===== config.mk =====
export PLATFORM = ihp-sg13g2
export DESIGN_NAME = board_occupancy_tracker_flat
export DESIGN_NICKNAME = d
export VERILOG_FILES = /design/src/rtl/board_occupancy_tracker_if.sv /design/src/rtl/board_occupancy_tracker.sv /design/src/flat_wrapper.sv
export SDC_FILE = /design/constraint.sdc
export NUM_CORES = 1
export LEC_CHECK = 0
export BUFFER_PORTS_ARGS = -buffer_cell sg13g2_buf_2
export CAP_MARGIN = 10
export CORE_ASPECT_RATIO = 1.2
export CORE_MARGIN = 18
export CORE_UTILIZATION = 50
export CTS_BUF_LIST = sg13g2_buf_16
export CTS_CLUSTER_DIAMETER = 40
export DETAILED_ROUTE_END_ITERATION = 16
export PLACE_DENSITY = 0.84
export SYNTH_ARGS = -nofsm -noshare
export SYNTH_HDL_FRONTEND = slang
export SYNTH_SLANG_ARGS = --single-unit

===== constraint.sdc =====
create_clock -name clock -period 1.3 [get_ports clock]
set_clock_uncertainty 0.1 [all_clocks]
set_input_delay 0.13 -clock clock [delete_from_list [all_inputs] [get_ports clock]]
set_output_delay 0.13 -clock clock [all_outputs]
set_load 0.05 [all_outputs]

===== src/rtl/board_occupancy_tracker_if.sv =====
// Move handshake between a player front-end (master) and the board tracker (slave).
interface board_occupancy_tracker_if #(
    parameter int BOARD_DIM = 4
);
    localparam int CELLS = BOARD_DIM * BOARD_DIM;
    localparam int IDX_W = $clog2(CELLS);

    logic             move_valid;
    logic [IDX_W-1:0] move_idx;
    logic [1:0]       move_player;
    logic             move_ready;
    logic             move_ack;
    logic             move_err;
    logic [1:0]       err_code;

    modport master (
        output move_valid, move_idx, move_player,
        input  move_ready, move_ack, move_err, err_code
    );

    modport slave (
        input  move_valid, move_idx, move_player,
        output move_ready, move_ack, move_err, err_code
    );
endinterface


===== src/rtl/board_occupancy_tracker.sv =====
// Registered N x N tic-tac-toe board store: legality check, turn order, occupancy count, full flag.
// Define TRACKER_UNDO_EN to build the one-deep undo history driven by undo_req.
module board_occupancy_tracker #(
    parameter int BOARD_DIM = 4
) (
    input  logic                                  clock,
    input  logic                                  reset,
    input  logic                                  clear,
    input  logic                                  undo_req,
    board_occupancy_tracker_if.slave              mv,
    output logic [2*BOARD_DIM*BOARD_DIM-1:0]      board,
    output logic [$clog2(BOARD_DIM*BOARD_DIM):0]  occupied_cnt,
    output logic [1:0]                            turn,
    output logic                                  no_space
);
    localparam int CELLS = BOARD_DIM * BOARD_DIM;
    localparam int IDX_W = $clog2(CELLS);
    localparam logic [IDX_W:0] CELLS_C = (IDX_W + 1)'(CELLS);
    localparam logic [IDX_W:0] CNT_ONE = (IDX_W + 1)'(1);

    localparam logic [1:0] PL_X     = 2'b01;
    localparam logic [1:0] PL_O     = 2'b10;
    localparam logic [1:0] ERR_NONE = 2'b00;
    localparam logic [1:0] ERR_OCC  = 2'b01;
    localparam logic [1:0] ERR_TURN = 2'b10;
    localparam logic [1:0] ERR_BAD  = 2'b11;

    typedef enum logic [1:0] {IDLE, CHECK, COMMIT, FULL} state_t;

    state_t           state;
    logic [IDX_W-1:0] idx_q;
    logic [1:0]       player_q;
    logic             ready_q;
    logic             ack_q;
    logic             err_q;
    logic [1:0]       code_q;
    logic [1:0]       check_code;
    logic [IDX_W:0]   cnt_inc;

    function automatic logic [1:0] cell_at(input logic [2*CELLS-1:0] b,
                                           input logic [IDX_W-1:0]   idx);
        logic [1:0] v;
        v = 2'b00;
        for (int k = 0; k < CELLS; k++)
            if (idx == IDX_W'(k)) v = b[2*k +: 2];
        return v;
    endfunction

    function automatic logic [2*CELLS-1:0] cell_write(input logic [2*CELLS-1:0] b,
                                                      input logic [IDX_W-1:0]   idx,
                                                      input logic [1:0]         val);
        logic [2*CELLS-1:0] r;
        r = b;
        for (int k = 0; k < CELLS; k++)
            if (idx == IDX_W'(k)) r[2*k +: 2] = val;
        return r;
    endfunction

    // Rejection reasons in fixed priority: malformed request, wrong turn, occupied cell.
    function automatic logic [1:0] judge(input logic [IDX_W-1:0]   idx,
                                         input logic [1:0]         pl,
                                         input logic [1:0]         trn,
                                         input logic [2*CELLS-1:0] b);
        logic [1:0] c;
        c = ERR_NONE;
        if ({1'b0, idx} >= CELLS_C || pl == 2'b00 || pl == 2'b11) c = ERR_BAD;
        else if (pl != trn)                                        c = ERR_TURN;
        else if (cell_at(b, idx) != 2'b00)                         c = ERR_OCC;
        return c;
    endfunction

    function automatic logic [1:0] other(input logic [1:0] p);
        return (p == PL_X) ? PL_O : PL_X;
    endfunction

    assign check_code = judge(idx_q, player_q, turn, board);
    assign cnt_inc    = occupied_cnt + CNT_ONE;

`ifdef TRACKER_UNDO_EN
    logic [IDX_W-1:0] hist_idx;
    logic             hist_vld;
`else
    logic unused_undo;
    assign unused_undo = undo_req;
`endif

    always_ff @(posedge clock or negedge reset) begin
        if (!reset) begin
            state        <= IDLE;
            board        <= '0;
            occupied_cnt <= '0;
            turn         <= PL_X;
            no_space     <= 1'b0;
            idx_q        <= '0;
            player_q     <= 2'b00;
            ready_q      <= 1'b0;
            ack_q        <= 1'b0;
            err_q        <= 1'b0;
            code_q       <= ERR_NONE;
`ifdef TRACKER_UNDO_EN
            hist_idx     <= '0;
            hist_vld     <= 1'b0;
`endif
        end else begin
            ack_q <= 1'b0;
            err_q <= 1'b0;
            if (clear) begin
                // New game: any move in flight is dropped without a response.
                state        <= IDLE;
                board        <= '0;
                occupied_cnt <= '0;
                turn         <= PL_X;
                no_space     <= 1'b0;
                code_q       <= ERR_NONE;
                ready_q      <= 1'b1;
`ifdef TRACKER_UNDO_EN
                hist_vld     <= 1'b0;
`endif
            end
`ifdef TRACKER_UNDO_EN
            else if (undo_req && (state == IDLE || state == FULL)) begin
                if (hist_vld) begin
                    board        <= cell_write(board, hist_idx, 2'b00);
                    occupied_cnt <= occupied_cnt - CNT_ONE;
                    turn         <= other(turn);
                    no_space     <= 1'b0;
                    state        <= IDLE;
                    ready_q      <= 1'b1;
                    hist_vld     <= 1'b0;
                    ack_q        <= 1'b1;
                    code_q       <= ERR_NONE;
                end else begin
                    err_q   <= 1'b1;
                    code_q  <= ERR_BAD;
                    ready_q <= (state == IDLE);
                end
            end
`endif
            else begin
                case (state)
                    IDLE: begin
                        ready_q <= 1'b1;
                        if (mv.move_valid && ready_q) begin
                            idx_q    <= mv.move_idx;
                            player_q <= mv.move_player;
                            ready_q  <= 1'b0;
                            state    <= CHECK;
                        end
                    end
                    CHECK: begin
                        if (check_code != ERR_NONE) begin
                            err_q   <= 1'b1;
                            code_q  <= check_code;
                            ready_q <= 1'b1;
                            state   <= IDLE;
                        end else begin
                            state <= COMMIT;
                        end
                    end
                    COMMIT: begin
                        board        <= cell_write(board, idx_q, player_q);
                        occupied_cnt <= cnt_inc;
                        turn         <= other(turn);
                        ack_q        <= 1'b1;
                        code_q       <= ERR_NONE;
`ifdef TRACKER_UNDO_EN
                        hist_idx     <= idx_q;
                        hist_vld     <= 1'b1;
`endif
                        if (cnt_inc == CELLS_C) begin
                            no_space <= 1'b1;
                            ready_q  <= 1'b0;
                            state    <= FULL;
                        end else begin
                            ready_q <= 1'b1;
                            state   <= IDLE;
                        end
                    end
                    FULL: begin
                        ready_q <= 1'b0;
                    end
                    default: begin
                        ready_q <= 1'b0;
                        state   <= IDLE;
                    end
                endcase
            end
        end
    end

    assign mv.move_ready = ready_q;
    assign mv.move_ack   = ack_q;
    assign mv.move_err   = err_q;
    assign mv.err_code   = code_q;
endmodule


===== src/flat_wrapper.sv =====
// flat-port wrapper written by rule: the top's interface ports become plain ports
module board_occupancy_tracker_flat 
#(
    parameter int BOARD_DIM = 4
)
  (clock, reset, clear, undo_req, board, occupied_cnt, turn, no_space, mv_move_valid, mv_move_idx, mv_move_player, mv_move_ready, mv_move_ack, mv_move_err, mv_err_code);
  board_occupancy_tracker_if #(.BOARD_DIM(BOARD_DIM)) mv_i ();
  input  logic clock;
  input  logic reset;
  input  logic clear;
  input  logic undo_req;
  output logic [2*BOARD_DIM*BOARD_DIM-1:0] board;
  output logic [$clog2(BOARD_DIM*BOARD_DIM):0] occupied_cnt;
  output logic [1:0] turn;
  output logic no_space;
  input wire logic [$bits(mv_i.move_valid)-1:0] mv_move_valid;
  input wire logic [$bits(mv_i.move_idx)-1:0] mv_move_idx;
  input wire logic [$bits(mv_i.move_player)-1:0] mv_move_player;
  output wire logic [$bits(mv_i.move_ready)-1:0] mv_move_ready;
  output wire logic [$bits(mv_i.move_ack)-1:0] mv_move_ack;
  output wire logic [$bits(mv_i.move_err)-1:0] mv_move_err;
  output wire logic [$bits(mv_i.err_code)-1:0] mv_err_code;
  assign mv_i.move_valid = mv_move_valid;
  assign mv_i.move_idx = mv_move_idx;
  assign mv_i.move_player = mv_move_player;
  assign mv_move_ready = mv_i.move_ready;
  assign mv_move_ack = mv_i.move_ack;
  assign mv_move_err = mv_i.move_err;
  assign mv_err_code = mv_i.err_code;
  board_occupancy_tracker #(.BOARD_DIM(BOARD_DIM)) u_core (.clock(clock), .reset(reset), .clear(clear), .undo_req(undo_req), .mv(mv_i), .board(board), .occupied_cnt(occupied_cnt), .turn(turn), .no_space(no_space));
endmodule

==> impl_metrics.env, run 1 <==
export IMPL_status="finished, violations left"
export IMPL_violations="setup timing"
export IMPL_r2r_slack_ns=-0.13
export IMPL_root_buffer="buf_16"
export IMPL_wl_per_cell_um=26.0
export IMPL_power_density_nw_per_um2=690
export IMPL_wl_um=11200
export IMPL_path_cells="mux2_1 -> a221oi_1 -> o21ai_1 -> a221oi_1 -> nand3_1 -> buf_1 -> o21ai_1"
export IMPL_clock_path_buffers=2
export IMPL_hold_class="input pin to flop"
export IMPL_internal_power_w=0.00356
export IMPL_period_minus_slack_ns=1.43
export IMPL_worst_slew_pin_slew_ns=0.227
export IMPL_syn_num_nets=320
export IMPL_antenna_cells=0
export IMPL_place_congestion=0.503
export IMPL_setup_ws_ns=-0.128
export IMPL_reg2reg_from="u_core.idx_q[3]$_DFFE_PN0P_"
export IMPL_cts_sinks=53
export IMPL_drv_fanout=0
export IMPL_finalHoldViolations=0
export IMPL_synth_warning_count=1
export IMPL_vdd_drop_max_uv=13400
export IMPL_maxSlewViolCount=0
export IMPL_clock_power_share_pct=33.6
export IMPL_grtUsageTotal_pct=8.34
export IMPL_fmax_ghz=0.700
export IMPL_vias_per_cell=6.12
export IMPL_ys_ff_latch=53
export IMPL_startpoint_type="flop"
export IMPL_required_ns=1.23
export IMPL_max_stage_delay_ns=0.23
export IMPL_endpoint_kind="flop"
export IMPL_max_cap_violations=0
export IMPL_grt_pass1_vias=2526
export IMPL_drt_pass1_iterations=4
export IMPL_min_to="u_core.idx_q[2]$_DFFE_PN0P_"
export IMPL_syn_area_per_cell_um2=16.3
export IMPL_drc=0
export IMPL_grt_max_degree=9
export IMPL_cp_slowest_cell="dfrbpq_2"
export IMPL_path_clk_slew_ns=0.02
export IMPL_start_util_pct=52.3
export IMPL_cts_buffers=9
export IMPL_synth_cell_types=29
export IMPL_antenna_found_initial=0
export IMPL_power_switching_w=0.000877
export IMPL_die_h_um=146
export IMPL_taps=0
export IMPL_fin_util_pct=66.6
export IMPL_p_leak_nw=242
export IMPL_relSlewSlack_pct=91.0
export IMPL_num_rows=28
export IMPL_drt_iter0_drc=180
export IMPL_gr_total_overflow=0
export IMPL_pwr_share_comb_pct=13.9
export IMPL_post_dp_hpwl_um=8710
export IMPL_syn_to_final_growth_pct=27.3
export IMPL_die_area_um2=18700
export IMPL_synth_area_um2=5050
export IMPL_critical_path_top_delay_family="compound AO/OA/AOI/OAI gates"
export IMPL_finalCritPeriodShare_pct=110
export IMPL_drive_gt1_share_pct=21.1
export IMPL_worstPathMaxFanout=6
export IMPL_grt_pass1_wl_um=17100
export IMPL_vias=2643
export IMPL_cp_startpoint="u_core.idx_q[3]$_DFFE_PN0P_"
export IMPL_switching_share_pct=19.8
export IMPL_htreeDepth=3
export IMPL_insertion_delay_ns=0.16
export IMPL_worstReg2RegEnd="u_core.state[1]$_DFFE_PN0P_"
export IMPL_port_buffers=54
export IMPL_die_w_um=128
export IMPL_fillers=479
export IMPL_power_frac_seq_pct=52.5
export IMPL_fin_nets=439
export IMPL_core_um2=9650
export IMPL_setup_viol=5
export IMPL_final_common_cell="buf_2"
export IMPL_rsz0062_at_grt="true"
export IMPL_hp_start="mv_move_idx[2]"
export IMPL_holdPathStages=3
export IMPL_synth_cells=309
export IMPL_cts_tree="done"
export IMPL_seq_area_frac_synth_pct=51.4
export IMPL_critPathBufInv=1
export IMPL_multiInputGateArea_um2=2250
export IMPL_reg2reg_depth=7
export IMPL_layout_common_cells="buf_2 (64), buf_1 (60), dfrbpq_1 (48)"
export IMPL_ant_nets=0
export IMPL_crit_arrival_ns=1.36
export IMPL_io_pins=56
export IMPL_critical_path_class="flop to flop"
export IMPL_hold_ws_ns=0.0477
export IMPL_final_seq_area_um2=2610
-- final cells by class --
| cell class | instances | area share, % |
|---|---|---|
| Sequential cell | 53 | 40.5 |
| Clock buffer | 9 | 6.35 |
| Clock inverter | 6 | 0.508 |
| Inverter | 6 | 0.536 |
| Timing Repair Buffer | 128 | 17.1 |
| Multi-Input combinational cell | 230 | 35.0 |
-- worst reg2reg max path: cells and delay by family (launching register included) --
kind	cells	stage delay [ns]
and+or+nand+nor	1	0.17
AOI/OAI and AO/OA	4	0.50
buffers and inverters	1	0.11
DFF	1	0.23
muxes	1	0.18
-- logic make-up (layout without fill, tap and decap cells) --
group                  after synthesis  count (layout)  share of synthesized area (%)
XOR/XNOR                             9               9                           2.59
AO/OA/AOI/OAI                       55              55                           10.3
AND/OR/NAND/NOR                    151             151                           25.5
buffers and inverters               26             149                           4.82
multiplexers                        15              15                           5.39
flip-flops                          53              53                           51.4
-- registers in the layout, summed over array words and instances (netlist names), 2 cells and up --
register	cells
u_core.idx_q	4
u_core.board	32
u_core.mv.err_code	2
u_core.state	2
u_core.occupied_cnt	5
u_core.turn	2
u_core.player_q	2
-- how the worst max path moves through the flow --
| stage | end | slack (ns) | cells past startpoint |
|---|---|---|---|
| 2_1_floorplan | u_core.mv.err_code[1]$_DFFE_PN0P_ | -0.05 | 7 |
| 3_3_place_gp | u_core.mv.err_code[1]$_DFFE_PN0P_ | -0.06 | 7 |
| 3_5_place_dp | u_core.mv.err_code[1]$_DFFE_PN0P_ | -0.13 | 7 |
| 4_1_cts | u_core.mv.err_code[1]$_DFFE_PN0P_ | -0.12 | 7 |
| 5_1_grt | u_core.mv.err_code[1]$_DFFE_PN0P_ | -0.21 | 8 |
| 6_report | u_core.state[1]$_DFFE_PN0P_ | -0.13 | 7 |
-- power by group through the flow --
stage | Sequential, W | Combinational, W | Clock [W]
after floorplan | 0.00235 | 0.000361 | 0
after global placement | 0.00234 | 0.000543 | 0
after detailed placement | 0.00234 | 0.000560 | 0
after CTS | 0.00233 | 0.000581 | 0.00151
after global routing | 0.00234 | 0.000667 | 0.00158
final | 0.00233 | 0.000617 | 0.00149
-- through the flow --
| stage | TNS [ns] | setup slack, ns | power [W] | instances | cell area, µm² |
|---|---|---|---|---|---|
| after detailed placement | -0.440 | -0.131 | 0.00290 | 411 | 5870 |
| after CTS | -0.409 | -0.119 | 0.00442 | 427 | 6350 |
| after global routing | -1.23 | -0.212 | 0.00458 | 432 | 6430 |
| after floorplan | -0.0516 | -0.0516 | 0.00271 | 309 | 5050 |
| after global placement | -0.168 | -0.0623 | 0.00288 | 411 | 5870 |
| final | -0.536 | -0.128 | 0.00444 | 432 | 6430 |
-- cells in the mapped netlist --
cell type / n / area [µm²]
nor2b_2: 1 / 12.7
nor2_1: 22 / 160
nand3_1: 26 / 236
nand4_1: 5 / 54.4
or3_1: 2 / 25.4
a22oi_1: 3 / 32.5
buf_16: 1 / 45.4
and3_1: 1 / 12.7
a21oi_1: 34 / 308
nand2_1: 47 / 341
buf_8: 1 / 23.6
xnor2_1: 4 / 58.1
nor2b_1: 13 / 118
buf_4: 1 / 14.5
dfrbpq_1: 53 / 2600
and2_1: 8 / 72.6
xor2_1: 5 / 72.6
inv_1: 6 / 32.7
buf_1: 15 / 109
nand3b_1: 1 / 12.7
buf_2: 2 / 18.1
mux2_1: 15 / 272
nor4_1: 1 / 10.9
o21ai_1: 15 / 136
nor3_1: 7 / 63.5
nand2b_1: 11 / 99.8
a221oi_1: 3 / 43.5
nor4_2: 1 / 21.8
or2_1: 5 / 45.4
-- metal layers --
metal,track usage (%),up-vias,routed length (µm)
Metal3,11.7,91,4440
Metal1,-,1335,-
Metal4,0.0249,0,627
Metal2,22.8,1217,6150
Metal5,0,-,0
-- repair_timing --
action / in CTS / in global routing
hold buffers: 0 / 0
endpoints found under the setup margin: 7 / 24
pin swaps: 6 / 5
setup buffers: 1 / 5
resized for setup: 5 / 11
(Power assumes the default switching activity.)
==> inputs of run 2 (changes only) <==
--- a/config.mk
+++ b/config.mk
@@ -13,7 +13,7 @@
 export CTS_BUF_LIST = sg13g2_buf_16
 export CTS_CLUSTER_DIAMETER = 40
 export DETAILED_ROUTE_END_ITERATION = 16
-export PLACE_DENSITY = 0.84
+export PLACE_DENSITY = 0.82
 export SYNTH_ARGS = -nofsm -noshare
 export SYNTH_HDL_FRONTEND = slang
 export SYNTH_SLANG_ARGS = --single-unit
==> run 2 against run 1 <==
  * First-iteration DRC count rose by 18%
  * Final area fell by 0.40%
  * Cell count fell by 0.46%
  * Critical endpoint is now u_core.mv.move_ready$_DFFE_PN0P_
  * Register-to-register slack got worse by 0.03 ns
  * The run still ends with setup timing unresolved
  * Largest cell class unchanged
  * Highest routed layer unchanged
  * Sequential power barely moved
  * Total power barely moved
==> impl_metrics.env, run 2 (synthesized netlist as in run 1, its figures left out) <==
export IMPL_antenna_found_initial=0
export IMPL_maxSlewViolCount=0
export IMPL_die_w_um=128
export IMPL_required_ns=1.25
export IMPL_core_um2=9650
export IMPL_p_leak_nw=247
export IMPL_drt_pass1_iterations=4
export IMPL_layout_common_cells="buf_2 (64), buf_1 (59), dfrbpq_1 (48)"
export IMPL_power_density_nw_per_um2=693
export IMPL_setup_viol=6
export IMPL_endpoint_kind="flop"
export IMPL_wl_per_cell_um=25.8
export IMPL_drt_iter0_drc=213
export IMPL_fillers=454
export IMPL_hold_class="input pin to flop"
export IMPL_post_place_cells=413
export IMPL_taps=0
export IMPL_worst_slew_pin_slew_ns=0.262
export IMPL_relSlewSlack_pct=89.6
export IMPL_port_buffers=54
export IMPL_wl_um=11100
export IMPL_root_buffer="buf_16"
export IMPL_place_congestion=0.493
export IMPL_vdd_drop_max_uv=3400
export IMPL_htreeDepth=3
export IMPL_setup_ws_ns=-0.157
export IMPL_fin_area_um2=6400
export IMPL_status="finished, violations left"
export IMPL_crit_arrival_ns=1.41
export IMPL_regMostFlops="u_core.board"
export IMPL_fin_setup_tns_ns=-0.690
export IMPL_largest_register_ff_count=32
export IMPL_num_rows=28
export IMPL_rsz0062_at_grt="true"
export IMPL_max_stage_delay_ns=0.23
export IMPL_violations="setup timing"
export IMPL_cts_buffers=9
export IMPL_fin_cells=430
export IMPL_antenna_cells=0
export IMPL_worstPathMaxFanout=8
export IMPL_place_ws_ns=-0.144
export IMPL_finalHoldViolations=0
export IMPL_vias=2604
export IMPL_max_cap_violations=0
export IMPL_syn_to_final_growth_pct=26.8
export IMPL_cts_tree="done"
export IMPL_ant_nets=0
export IMPL_clock_path_buffers=2
export IMPL_cts_sinks=53
export IMPL_fin_nets=437
export IMPL_gr_total_overflow=0
export IMPL_start_util_pct=52.3
export IMPL_die_area_um2=18700
export IMPL_path_clk_slew_ns=0.03
export IMPL_grt_pass1_wl_um=17200
export IMPL_path_cells="buf_2 -> and3_1 -> a221oi_1 -> o21ai_1 -> a221oi_1 -> buf_1 -> buf_2 -> nand4_1 -> nor2b_1"
export IMPL_metal4_length_um=790
export IMPL_cp_slowest_cell="dfrbpq_2"
export IMPL_metal2_length_um=6020
export IMPL_critical_path_class="flop to flop"
export IMPL_power_w=0.00444
export IMPL_die_h_um=146
export IMPL_r2r_slack_ns=-0.16
export IMPL_grt_max_degree=9
export IMPL_insertion_delay_ns=0.16
export IMPL_holdPathStages=3
export IMPL_io_pins=56
export IMPL_period_minus_slack_ns=1.46
export IMPL_wl_metal3_um=4300
export IMPL_drive_gt1_share_pct=20.9
export IMPL_startpoint_type="flop"
export IMPL_drv_fanout=0
export IMPL_finalCritPeriodShare_pct=112
export IMPL_drc=0
export IMPL_grt_pass1_vias=2569
export IMPL_grtUsageTotal_pct=8.40
export IMPL_post_dp_hpwl_um=8810
export IMPL_vias_per_cell=6.06
export IMPL_reg2reg_depth=9
export IMPL_dpl_cell_area_um2=5890
export IMPL_final_common_cell="buf_2"
export IMPL_fmax_ghz=0.686
export IMPL_reg_top3="u_core.board x32, u_core.occupied_cnt x5, u_core.idx_q x4"
run 2: timing repair:
item | in CTS | in global routing
pin swaps | 2 | 3
endpoints found under the hold margin | 0 | 0
setup endpoints to repair | 11 | 34
gates resized for setup | 2 | 14
hold buffers | 0 | 0
setup buffers | 0 | 2
run 2: worst max-delay path, delay by kind of cell, from the launching register on:
kind / cells / cell delay (ns)
buffers and inverters: 3 / 0.31
AO/OA/AOI/OAI: 3 / 0.45
AND/OR/NAND/NOR: 3 / 0.26
flip-flops: 1 / 0.23
run 2: layout make-up:
| class | count | area [µm²] | share of cell area (%) |
|---|---|---|---|
| Sequential cell | 53 | 2610 | 40.7 |
| Multi-Input combinational cell | 230 | 2250 | 35.1 |
| Timing Repair Buffer | 126 | 1080 | 16.9 |
| Clock buffer | 9 | 408 | 6.37 |
| Clock inverter | 6 | 32.7 | 0.510 |
| Inverter | 6 | 32.7 | 0.510 |
run 2: power breakdown:
part | internal (W) | switching (W)
logic | 0.000251 | 0.000346
clock network | 0.00102 | 0.000485
registers | 0.00228 | 0.0000519
run 2: through the flow:
step / util (%) / hold slack (ns)
6_report: 66.4 / 0.0327
5_1_grt: 66.4 / 0.0340
4_1_cts: 65.6 / 0.0248
3_5_place_dp: 61.0 / 0.189
3_3_place_gp: 61.0 / 0.178
2_1_floorplan: - / 0.126
run 2: path summary, 6_finish.rpt:
kind | start | endpoint
worst max-delay path | u_core.idx_q[3]$_DFFE_PN0P_ | u_core.mv.move_ready$_DFFE_PN0P_
worst min-delay path | mv_move_idx[0] | u_core.idx_q[0]$_DFFE_PN0P_
worst max register to register | u_core.idx_q[3]$_DFFE_PN0P_ | u_core.mv.move_ready$_DFFE_PN0P_
worst min register to register | u_core.no_space$_DFFE_PN0P_ | u_core.no_space$_DFFE_PN0P_
max in group asynchronous | reset | u_core.board[29]$_DFFE_PN0P_
min in group asynchronous | reset | u_core.occupied_cnt[0]$_DFFE_PN0P_
run 2: metal layers:
layer	track usage [%]	up-vias	part of all wire (%)
Metal1	-	1334	-
Metal2	23.1	1169	54
Metal3	11.2	101	39
Metal4	0.697	0	7.1
Metal5	0	-	0
==> inputs of run 3 (changes only) <==
--- a/config.mk
+++ b/config.mk
@@ -14,6 +14,7 @@
 export CTS_CLUSTER_DIAMETER = 40
 export DETAILED_ROUTE_END_ITERATION = 16
 export PLACE_DENSITY = 0.82
+export RECOVER_POWER = 25
 export SYNTH_ARGS = -nofsm -noshare
 export SYNTH_HDL_FRONTEND = slang
 export SYNTH_SLANG_ARGS = --single-unit
==> run 3 against run 2 <==
  * The flow still finishes with violations (setup timing)
  * Total power is essentially flat
  * Non-clock buffer count is the same
  * Count of clock-buffer cells in the layout is the same
  * Critical path depth is the same
  * Hold slack is the same
  * Largest cell class unchanged
==> impl_metrics.env, run 3 (synthesized netlist as in run 1, its figures left out) <==
export IMPL_status="finished, violations left"
export IMPL_violations="setup timing"
export IMPL_holdPathStages=3
export IMPL_grt_pass1_vias=2569
export IMPL_worstReg2RegEnd="u_core.mv.move_ready$_DFFE_PN0P_"
export IMPL_path_cells="buf_2 -> and3_1 -> a221oi_1 -> o21ai_1 -> a221oi_1 -> buf_1 -> buf_2 -> nand4_1 -> nor2b_1"
export IMPL_insertion_delay_ns=0.16
export IMPL_syn_to_final_growth_pct=26.8
export IMPL_ant_nets=0
export IMPL_grtUsageTotal_pct=8.40
export IMPL_pwr_share_comb_pct=13.5
export IMPL_post_dp_hpwl_um=8810
export IMPL_reg2reg_from="u_core.idx_q[3]$_DFFE_PN0P_"
export IMPL_path_clk_slew_ns=0.03
export IMPL_ctsHoldBuffers=0
export IMPL_fin_nets=437
export IMPL_max_cap_violations=0
export IMPL_crit_arrival_ns=1.41
export IMPL_fmax_ghz=0.686
export IMPL_startpoint_type="flop"
export IMPL_layout_common_cells="buf_2 (62), buf_1 (61), dfrbpq_1 (48)"
export IMPL_port_buffers=54
export IMPL_finalCritPeriodShare_pct=112
export IMPL_power_w=0.00444
export IMPL_final_common_cell="buf_2"
export IMPL_post_place_cells=413
export IMPL_cts_sinks=53
export IMPL_power_frac_seq_pct=52.6
export IMPL_start_util_pct=52.3
export IMPL_grt_pass1_wl_um=17200
export IMPL_clock_path_buffers=2
export IMPL_period_minus_slack_ns=1.46
export IMPL_setup_viol=6
export IMPL_drt_iter0_drc=213
export IMPL_antenna_cells=0
export IMPL_cts_buffers=9
export IMPL_drt_pass1_iterations=4
export IMPL_root_buffer="buf_16"
export IMPL_grt_max_degree=9
export IMPL_worst_slew_pin_slew_ns=0.262
export IMPL_drv_fanout=0
export IMPL_die_h_um=146
export IMPL_hold_ws_ns=0.0327
export IMPL_hp_start="mv_move_idx[0]"
export IMPL_die_w_um=128
export IMPL_internal_power_w=0.00355
export IMPL_cts_tree="done"
export IMPL_switching_share_pct=19.9
export IMPL_largest_register_ff_count=32
export IMPL_num_rows=28
export IMPL_r2r_slack_ns=-0.16
export IMPL_clock_power_share_pct=33.9
export IMPL_hold_class="input pin to flop"
export IMPL_rsz0062_at_grt="true"
export IMPL_taps=0
export IMPL_vdd_drop_max_uv=3400
export IMPL_min_to="u_core.idx_q[0]$_DFFE_PN0P_"
export IMPL_worstPathMaxFanout=8
export IMPL_wl_um=11100
export IMPL_wl_per_cell_um=25.8
export IMPL_critical_path_class="flop to flop"
export IMPL_reg2reg_depth=9
export IMPL_required_ns=1.25
export IMPL_regMostFlops="u_core.board"
export IMPL_p_leak_nw=247
export IMPL_endpoint_kind="flop"
export IMPL_drc=0
export IMPL_htreeDepth=3
export IMPL_gr_total_overflow=0
export IMPL_fin_cells=430
export IMPL_antenna_found_initial=0
export IMPL_fillers=455
export IMPL_finalHoldViolations=0
export IMPL_setup_ws_ns=-0.157
export IMPL_place_congestion=0.493
export IMPL_power_switching_w=0.000883
export IMPL_relSlewSlack_pct=89.6
export IMPL_io_pins=56
export IMPL_cp_startpoint="u_core.idx_q[3]$_DFFE_PN0P_"
export IMPL_power_density_nw_per_um2=693
export IMPL_die_area_um2=18700
export IMPL_reg_top3="u_core.board x32, u_core.occupied_cnt x5, u_core.idx_q x4"
export IMPL_maxSlewViolCount=0
export IMPL_vias_per_cell=6.06
export IMPL_max_stage_delay_ns=0.23
export IMPL_vias=2604
export IMPL_core_um2=9650
export IMPL_cp_slowest_cell="dfrbpq_2"
export IMPL_drive_gt1_share_pct=20.5
==> run 3: cell types whose count changed in the layout (fill, tap and decap cells not counted) <==
| cell | before | now |
|---|---|---|
| buf_1 | 59 | 61 |
| buf_2 | 64 | 62 |
==> run 3: worst max path at each step <==
stage / end / cells past startpoint
2_1_floorplan: u_core.mv.err_code[1]$_DFFE_PN0P_ / 7
3_3_place_gp: u_core.state[1]$_DFFE_PN0P_ / 7
4_1_cts: u_core.state[1]$_DFFE_PN0P_ / 7
3_5_place_dp: u_core.state[1]$_DFFE_PN0P_ / 7
6_report: u_core.mv.move_ready$_DFFE_PN0P_ / 9
5_1_grt: u_core.state[1]$_DFFE_PN0P_ / 7
==> run 3: what timing repair did <==
item                       in CTS  in global routing
gates resized for setup         2                 14
hold endpoints to repair        0                  0
setup endpoints to repair      11                 34
pin swaps                       2                  3
setup buffers                   0                  2
==> run 3: per-stage QoR <==
step | TNS [ns] | setup slack [ns] | instance area, µm² | utilization (%)
CTS | -0.548 | -0.139 | 6340 | 65.6
global route | -1.80 | -0.239 | 6400 | 66.3
floorplan | -0.0516 | -0.0516 | 5050 | -
finish | -0.690 | -0.157 | 6400 | 66.3
detailed placement | -0.704 | -0.144 | 5890 | 61.0
global placement | -0.374 | -0.0920 | 5890 | 61.0
==> run 3: layer usage <==
layer | part of all wire (%) | up-vias | track usage, % | wire, µm
Metal4 | 7.1 | 0 | 0.697 | 790
Metal1 | - | 1334 | - | -
Metal3 | 39 | 101 | 11.2 | 4290
Metal2 | 54 | 1169 | 23.1 | 6020
Metal5 | 0 | - | 0 | 0
==> run 3: critical path: cells and delay by family (launching register included) <==
kind	cells	cell delay [ns]
AO/OA/AOI/OAI	3	0.45
buffers and inverters	3	0.31
flip-flops	1	0.23
AND/OR/NAND/NOR	3	0.26
==> run 3: layout make-up <==
cell class	instances	area (µm²)	area share, %
multi-input combinational	230	2250	35.1
clock buffer	9	408	6.38
clock inverter	6	32.7	0.510
inverter	6	32.7	0.510
timing repair buffer	126	1080	16.8
sequential	53	2610	40.7
==> run 3: power groups by stage <==
stage          combinational, W  sequential [W]  clock (W)
2_1_floorplan          0.000361         0.00235          0
3_3_place_gp           0.000545         0.00235          0
3_5_place_dp           0.000565         0.00235          0
4_1_cts                0.000572         0.00233    0.00152
5_1_grt                0.000651         0.00234    0.00159
6_report               0.000597         0.00234    0.00150
